File: config.mk
export PLATFORM = asap7
export DESIGN_NAME = bram_test_sequencer
export DESIGN_NICKNAME = d
export VERILOG_FILES = /design/src/rtl/bram_test_sequencer.sv
export SDC_FILE = /design/constraint.sdc
export NUM_CORES = 1
export LEC_CHECK = 0
export BUFFER_PORTS_ARGS = -buffer_cell BUFx2_ASAP7_75t_R
export CAP_MARGIN = 5
export CORE_UTILIZATION = 35
export CORNER = BC
export DETAILED_ROUTE_END_ITERATION = 16
export PLACE_DENSITY_LB_ADDON = 0.25
export SLEW_MARGIN = 15
export SYNTH_ARGS = -nofsm -noshare
export SYNTH_HDL_FRONTEND = slang
export SYNTH_SLANG_ARGS = --single-unit
File: constraint.sdc
# times in ps, capacitances in fF
create_clock -name CLK_SYS -period 340 [get_ports CLK_SYS]
set_input_delay 51 -clock CLK_SYS [delete_from_list [all_inputs] [get_ports CLK_SYS]]
set_output_delay 51 -clock CLK_SYS [all_outputs]
set_load 2 [all_outputs]
File: src/rtl/bram_test_sequencer.sv
// bram_test_sequencer: writes a data pattern to every RAM word, reads it back and counts mismatches.
module bram_test_sequencer #(
  parameter int BITWIDTH_SYS = 16,
  parameter int BITWIDTH_IN  = 12,
  parameter int BITWIDTH_ADR = 6
) (
  input  logic                    CLK_SYS,
  input  logic                    RSTN,
  input  logic                    TRGG_START,
  input  logic                    ABORT,
  input  logic [1:0]              PATTERN_SEL,
  input  logic [BITWIDTH_SYS-1:0] SEED,
  output logic                    RAM_EN,
  output logic                    RAM_WE,
  output logic [BITWIDTH_ADR-1:0] RAM_ADR,
  output logic [BITWIDTH_SYS-1:0] RAM_DIN,
  input  logic [BITWIDTH_SYS-1:0] RAM_DOUT,
  output logic                    BUSY,
  output logic                    DONE,
  output logic                    PASS,
  output logic [BITWIDTH_ADR:0]   ERR_CNT,
  output logic [BITWIDTH_ADR-1:0] FIRST_ERR_ADR
);
  localparam logic [2:0] IDLE = 3'd0, WRITE = 3'd1, READ = 3'd2, DRAIN = 3'd3, FINISH = 3'd4;
  localparam int SH = BITWIDTH_SYS - BITWIDTH_IN;
  logic [2:0]              state;
  logic [BITWIDTH_ADR-1:0] cnt, cmp_adr, first_err;
  logic                    cmp_valid;
  logic [1:0]              sel;
  logic [BITWIDTH_SYS-1:0] seed, exp_word;
  logic [BITWIDTH_ADR:0]   err_cnt;
  logic                    busy, start, mismatch;
  function automatic logic [BITWIDTH_SYS-1:0] pattern(input logic [BITWIDTH_ADR-1:0] adr,
                                                      input logic [1:0] ps,
                                                      input logic [BITWIDTH_SYS-1:0] sd);
    logic [BITWIDTH_SYS-1:0] p0;
    p0 = BITWIDTH_SYS'(adr) << SH;
    return ps == 2'd0 ? p0 : ps == 2'd1 ? ~p0 : ps == 2'd2 ? sd : sd ^ p0;
  endfunction
  assign busy     = state == WRITE || state == READ || state == DRAIN;
  assign start    = TRGG_START && !ABORT && (state == IDLE || state == FINISH);
  assign exp_word = pattern(cmp_adr, sel, seed);
  // only the upper BITWIDTH_IN bits carry RAM data; the rest are don't-care
  assign mismatch = cmp_valid && (((RAM_DOUT ^ exp_word) >> SH) != '0);
  always_ff @(posedge CLK_SYS or negedge RSTN) begin
    if (!RSTN) begin
      state     <= IDLE;
      cnt       <= '0;
      cmp_valid <= 1'b0;
      cmp_adr   <= '0;
      sel       <= '0;
      seed      <= '0;
      err_cnt   <= '0;
      first_err <= '0;
    end else begin
      cmp_valid <= state == READ;
      cmp_adr   <= cnt;
      if (busy && ABORT) begin
        state <= IDLE;
        cnt   <= '0;
      end else if (start) begin
        state <= WRITE;
        cnt   <= '0;
        sel   <= PATTERN_SEL;
        seed  <= SEED;
      end else if (state == WRITE || state == READ) begin
        cnt <= cnt + 1'b1;
        if (cnt == '1) state <= state == WRITE ? READ : DRAIN;
      end else if (state == DRAIN) begin
        state <= FINISH;
      end
      if (start) begin
        err_cnt   <= '0;
        first_err <= '0;
      end else if (mismatch) begin
        err_cnt <= err_cnt + 1'b1;
        if (err_cnt == '0) first_err <= cmp_adr;
      end
    end
  end
  assign RAM_EN        = state == WRITE || state == READ;
  assign RAM_WE        = state == WRITE;
  assign RAM_ADR       = RAM_EN ? cnt : '0;
  assign RAM_DIN       = RAM_WE ? pattern(cnt, sel, seed) : '0;
  assign BUSY          = busy;
  assign DONE          = state == FINISH;
  assign PASS          = DONE && err_cnt == '0;
  assign ERR_CNT       = err_cnt;
  assign FIRST_ERR_ADR = first_err;
endmodule
==> results of run 1 <==
-- final timing paths --
check,from,end,slack (ps),cells past startpoint
worst max-delay path,sel[1]$_DFFE_PN0P_,RAM_DIN[9],40,5
worst min-delay path,SEED[8],seed[8]$_DFFE_PN0P_,18,2
worst max register to register,sel[1]$_DFFE_PN0P_,ERR_CNT[6]$_DFFE_PN0P_,40,8
worst min register to register,seed[0]$_DFFE_PN0P_,seed[0]$_DFFE_PN0P_,49,2
max in group asynchronous,RSTN,sel[1]$_DFFE_PN0P_,274,1
min in group asynchronous,RSTN,FIRST_ERR_ADR[3]$_DFFE_PN0P_,35,1
-- metrics by stage --
stage               setup slack (ps)  area (µm²)  hold slack (ps)  util (%)  instances
CTS                             39.7        55.1             16.8      42.4        544
finish                          39.6        55.1             17.7      42.4        544
global route                    31.0        55.1             16.1      42.4        544
detailed placement              42.1        54.4             48.4      41.9        537
floorplan                       83.7        48.3             34.1         -        400
global placement                43.8        54.4             48.4      41.9        537
-- per-layer routing --
metal  wire (µm)  share of wire (%)
M7             0                  0
M3           454                 48
M4            84                8.9
M6             0                  0
M5            36                3.8
M2           368                 39
-- state kept, by name (all words and copies together) (netlist names) --
| name | cells |
|---|---|
| ERR_CNT | 7 |
| FIRST_ERR_ADR | 6 |
| cmp_adr | 6 |
| cmp_valid | 1 |
| cnt | 6 |
| seed | 16 |
| sel | 2 |
| state | 3 |
-- cell usage after synthesis, drive strengths merged --
cell | number | area [µm²]
OR2 | 6 | 0.525
OR3 | 21 | 1.84
AOI21 | 2 | 0.233
AO22 | 1 | 0.131
AO21 | 28 | 2.45
AO221 | 4 | 0.583
MAJ | 1 | 0.131
AOI221 | 1 | 0.204
NOR2 | 15 | 1.37
NAND2 | 21 | 1.84
AND3 | 9 | 0.787
BUF | 26 | 2.14
AND2 | 22 | 1.98
INV | 52 | 2.29
OA211 | 23 | 2.68
OR5 | 2 | 0.248
OAI22 | 2 | 0.292
XNOR2 | 21 | 3.40
OR4 | 6 | 0.612
TIEHI | 1 | 0.0437
OAI21 | 7 | 0.816
AO32 | 1 | 0.117
XOR2 | 3 | 0.481
DFFASRHQN | 47 | 17.8
AND4 | 7 | 0.714
OA21 | 25 | 2.55
-- power by group through the flow --
stage	clock, µW	sequential, µW	combinational (µW)
CTS	110	387	688
global route	115	393	715
global placement	0	391	681
detailed placement	0	392	686
floorplan	0	356	633
finish	107	387	682
-- critical path: cells and delay by family (launching register included) --
family,cells,cell delay (ps)
flip-flops,1,71
AO/OA/AOI/OAI,1,45
buffers and inverters,3,65
AND/OR/NAND/NOR,1,23
-- kinds of logic after synthesis --
logic type | share of synthesized area, %
AO/OA/AOI/OAI | 21.7
XOR/XNOR | 8.38
adder cells (fa/ha/maj) | 0.284
buffers and inverters | 9.58
flip-flops | 38.5
other | 0.0945
AND/OR/NAND/NOR | 21.4
-- area by class of cell --
| type | instances | area (µm²) | area share [%] |
|---|---|---|---|
| Multi-Input combinational cell | 228 | 24.0 | 43.5 |
| Timing Repair Buffer | 79 | 5.85 | 10.6 |
| Clock buffer | 6 | 0.583 | 1.06 |
| Inverter | 52 | 2.29 | 4.15 |
| Clock inverter | 1 | 0.0729 | 0.132 |
| Sequential cell | 47 | 17.8 | 32.3 |
| Tap cell | 84 | 2.45 | 4.45 |
| Tie cell | 47 | 2.06 | 3.73 |
==> impl_metrics.tcl, run 1 <==
set metrics [dict create \
    netlist_area_um2 46.3 \
    vias 3460 \
    detail_route.wl_per_cell_um 1.74 \
    synth_area_per_cell_um2 0.131 \
    setup_tns_ps 0 \
    finalCritPeriodShare_pct 88.3 \
    top_usage_layer "M2" \
    path_max_fanout 24 \
    worstSetupEndpointType "primary output" \
    hold_viol_final 0 \
    port-buffer-count 73 \
    drc_errors 0 \
    grt.m3_usage_pct 12.9 \
    die_h_um 13.5 \
    p_leak_uw 0.0289 \
    intPower_uw 700 \
    finalPower_uw 1180 \
    clockPowerShare_pct 9.1 \
    die-area_um2 182 \
    yosysSeqAreaShare_pct 38.5 \
    slew_headroom_pct 50.8 \
    cts_root_buf "BUFx4" \
    hpwl_um 734 \
    io_pins 78 \
    n_antenna_cell 0 \
    maxSlewViolCount 0 \
    clock_latency_ps 44 \
    nets 498 \
    tightestPinTransition_ps 157 \
    setup_violations 0 \
    finalCriticalPeriod_ps 300 \
    grt_use_m4_pct 2.08 \
    final_cell_mix "BUFx2, INVx1, DFFASRHQNx1, TIEHIx1, AO21x1" \
    grt_overflow 0 \
    cts_resized 0 \
    coreArea_um2 130 \
    fmax_mhz 3330 \
    initial_core_util_pct 35.6 \
    vdd_drop_max_mv 3.77 \
    cts_buffers 5 \
    netlist_instances 354 \
    swShare_pct 40.5 \
    cp_slowest_cell "DFFASRHQNx1" \
    die_w_um 13.5 \
    critPathKind "reg2out" \
    cts_hold_buf 0 \
    grt_pass1_vias 3248 \
    grt_max_degree 48 \
    crit_required_ps 289 \
    status "finished, final reports clean" \
    tritoncts "done" \
    grt.total_usage_pct 6.39 \
    maxCapViolations 0 \
    drt_pass1_iterations 4 \
    area_delta_synth_final_pct 19.1 \
    m2_usage_pct 14.4 \
    num-fill-cells 711 \
    wl_um 944 \
    power.density_nw_per_um2 21300 \
    switchingPower_uw 476 \
    postCtsSetupRepairBufs 0 \
    combPwrFrac_pct 58.0 \
    drive_gt1_share_pct 40.9 \
    first_iter_violations 60 \
    rsz0062_at_grt "false" \
    max_stage_delay_ps 71 \
    finalClockSkew_ps 3.94 \
    grt_pass1_wl_mm 1.49 \
    cp_cell_sequence "INVx2, OA211x2, INVx1, AND4x1, BUFx2" \
    ant_nets 0 \
    routabilityCongestion 0.520 \
    ys_seq_elements 47 \
    cts_sinks 47 \
    seq_power_share_pct 32.9 \
    yosys_warnings 1 \
    hp-class "in2reg" \
    routed_via_density 6.36 \
    path_clk_slew_ps 20 \
    rows 42 \
    start_kind "flip-flop" \
    arrival_ps 249 \
    cts_buffer_depth 2 \
    ys_types 33 \
    htree_num_levels 2 \
    final_common_cell "BUFx2" \
]
Power figures use the tool's default switching activity.
==> run 2: changes to the inputs <==
--- a/config.mk
+++ b/config.mk
@@ -7,7 +7,7 @@
 export LEC_CHECK = 0
 export BUFFER_PORTS_ARGS = -buffer_cell BUFx2_ASAP7_75t_R
 export CAP_MARGIN = 5
-export CORE_UTILIZATION = 35
+export CORE_UTILIZATION = 56
 export CORNER = BC
 export DETAILED_ROUTE_END_ITERATION = 16
 export PLACE_DENSITY_LB_ADDON = 0.25
==> run 2 against run 1 <==
Compared with the run above:
- global-route usage increased by 2.6 points
- register-to-register slack about the same
- core utilization increased by 26 points
- critical path depth increased by 3
- worst hold slack improved by 0.30 ps
- clock skew increased by 0.23 ps
- power increased by 1.5%
- cell count decreased by 3.5%
- flip-flop and latch count unchanged
- non-clock buffer count decreased by 2
==> impl_metrics.tcl, run 2 (synthesized netlist as in run 1, its figures left out) <==
set metrics [dict create \
    slew_headroom_pct 49.7 \
    grt_pass1_vias 3273 \
    finalClockSkew_ps 4.17 \
    whs_path_depth 2 \
    routed_via_density 6.54 \
    r2r-end "FIRST_ERR_ADR[3]$_DFFE_PN0P_" \
    fin_area_um2 54.6 \
    m4WireLength_um 77 \
    drive_gt1_share_pct 40.7 \
    htree_num_levels 2 \
    final_cell_mix "BUFx2, INVx1, DFFASRHQNx1, TIEHIx1, AO21x1" \
    io_pins 78 \
    wl_m2_um 307 \
    clock_latency_ps 42 \
    drt_pass1_iterations 4 \
    swShare_pct 40.2 \
    grt.total_usage_pct 8.94 \
    die_h_um 11.1 \
    regMostFlops "seed" \
    port-buffer-count 73 \
    arrival_ps 328 \
    vias 3435 \
    die-area_um2 123 \
    intPower_uw 713 \
    die_w_um 11.1 \
    tightestPinTransition_ps 161 \
    hpwl_um 678 \
    cts_resized 0 \
    first_iter_violations 92 \
    tritoncts "done" \
    cts_sinks 47 \
    maxSlewViolCount 0 \
    worstSetupEndpointType "flip-flop" \
    path_max_fanout 23 \
    critPathKind "reg2reg" \
    cts_hold_buf 0 \
    cts_buffers 5 \
    finalCriticalPeriod_ps 299 \
    n_antenna_cell 0 \
    postPlaceCellArea_um2 53.8 \
    rr_startpoint "sel[1]$_DFFE_PN0P_" \
    setup_tns_ps 0 \
    nets 496 \
    rows 33 \
    p_leak_uw 0.0290 \
    routabilityCongestion 0.530 \
    grt_pass1_wl_mm 1.45 \
    finalCritPeriodShare_pct 87.9 \
    status "finished, final reports clean" \
    hold_viol_final 0 \
    ant_nets 0 \
    path_clk_slew_ps 33 \
    power.density_nw_per_um2 21800 \
    min_from "SEED[4]" \
    postCtsSetupRepairBufs 0 \
    num-fill-cells 486 \
    cts_root_buf "BUFx2" \
    coreArea_um2 80.4 \
    fmax_mhz 3340 \
    setup_violations 0 \
    grt_overflow 0 \
    initial_core_util_pct 57.6 \
    maxCapViolations 0 \
    detail_route.wl_per_cell_um 1.70 \
    drc_errors 0 \
    crit_required_ps 369 \
    hp-class "in2reg" \
    hold_end "seed[4]$_DFFE_PN0P_" \
    grt_max_degree 48 \
    switchingPower_uw 480 \
    r2r_cells 8 \
    vdd_drop_max_mv 6.14 \
    seq_power_share_pct 32.2 \
    cts_buffer_depth 2 \
    rsz0062_at_grt "false" \
    area_delta_synth_final_pct 18.1 \
    final_common_cell "BUFx2" \
    r2r_slack_ps 41 \
    wl_m3_um 454 \
    wl_um 894 \
    clockPowerShare_pct 10.4 \
    combPwrFrac_pct 57.4 \
    largest_reg_flops 16 \
    start_kind "flip-flop" \
]
==> run 2: final cells by class <==
cell class / instances / area, µm² / share of cell area, %
multi-input cells: 228 / 24.0 / 43.9
flip-flops and latches: 47 / 17.8 / 32.6
repair buffers: 77 / 5.73 / 10.5
inverters: 52 / 2.29 / 4.19
tie cells: 47 / 2.06 / 3.76
well taps: 66 / 1.92 / 3.52
clock buffers: 7 / 0.773 / 1.41
clock inverters: 1 / 0.0729 / 0.133
==> run 2: worst max-delay path: stages (launching register included) <==
cell         delay, ps
DFFASRHQNx1         70
BUFx3               38
OA211x2             38
AO21x1              16
AO221x1             20
OR5x2               37
OA21x2              32
NAND2x1             11
OA211x2             21
==> run 2: through the flow <==
step                total power (µW)  instances  utilization, %  hold WS (ps)  setup WS (ps)
floorplan                        989        400               -          34.1           83.7
global placement                1060        517            67.0          47.7           49.5
detailed placement              1070        517            67.0          48.3           48.5
CTS                             1190        525            68.0          18.1           43.3
global route                    1230        525            68.0          16.4           34.8
finish                          1190        525            68.0          18.0           41.0
==> run 2: worst max path at each step <==
stage | to | startpoint | slack (ps) | depth (start not counted)
6_report | FIRST_ERR_ADR[3]$_DFFE_PN0P_ | sel[1]$_DFFE_PN0P_ | 41 | 8
5_1_grt | RAM_ADR[0] | state[0]$_DFFE_PN0P_ | 35 | 5
4_1_cts | FIRST_ERR_ADR[3]$_DFFE_PN0P_ | sel[1]$_DFFE_PN0P_ | 43 | 8
3_5_place_dp | FIRST_ERR_ADR[3]$_DFFE_PN0P_ | sel[1]$_DFFE_PN0P_ | 49 | 8
3_3_place_gp | FIRST_ERR_ADR[2]$_DFFE_PN0P_ | sel[1]$_DFFE_PN0P_ | 50 | 8
2_1_floorplan | FIRST_ERR_ADR[2]$_DFFE_PN0P_ | sel[0]$_DFFE_PN0P_ | 84 | 9
==> run 2: routing by layer <==
layer	GRT usage [%]	part of all wire [%]
M4	2.33	8.6
M2	19.2	34
M5	3.45	5.9
M7	0	0
M3	18.6	51
M6	0	0
==> run 2: power by group through the flow <==
stage	Clock (µW)	Combinational, µW	Sequential (µW)
CTS	124	685	384
finish	124	685	385
detailed placement	0	684	390
global placement	0	674	389
global route	129	714	390
floorplan	0	633	356
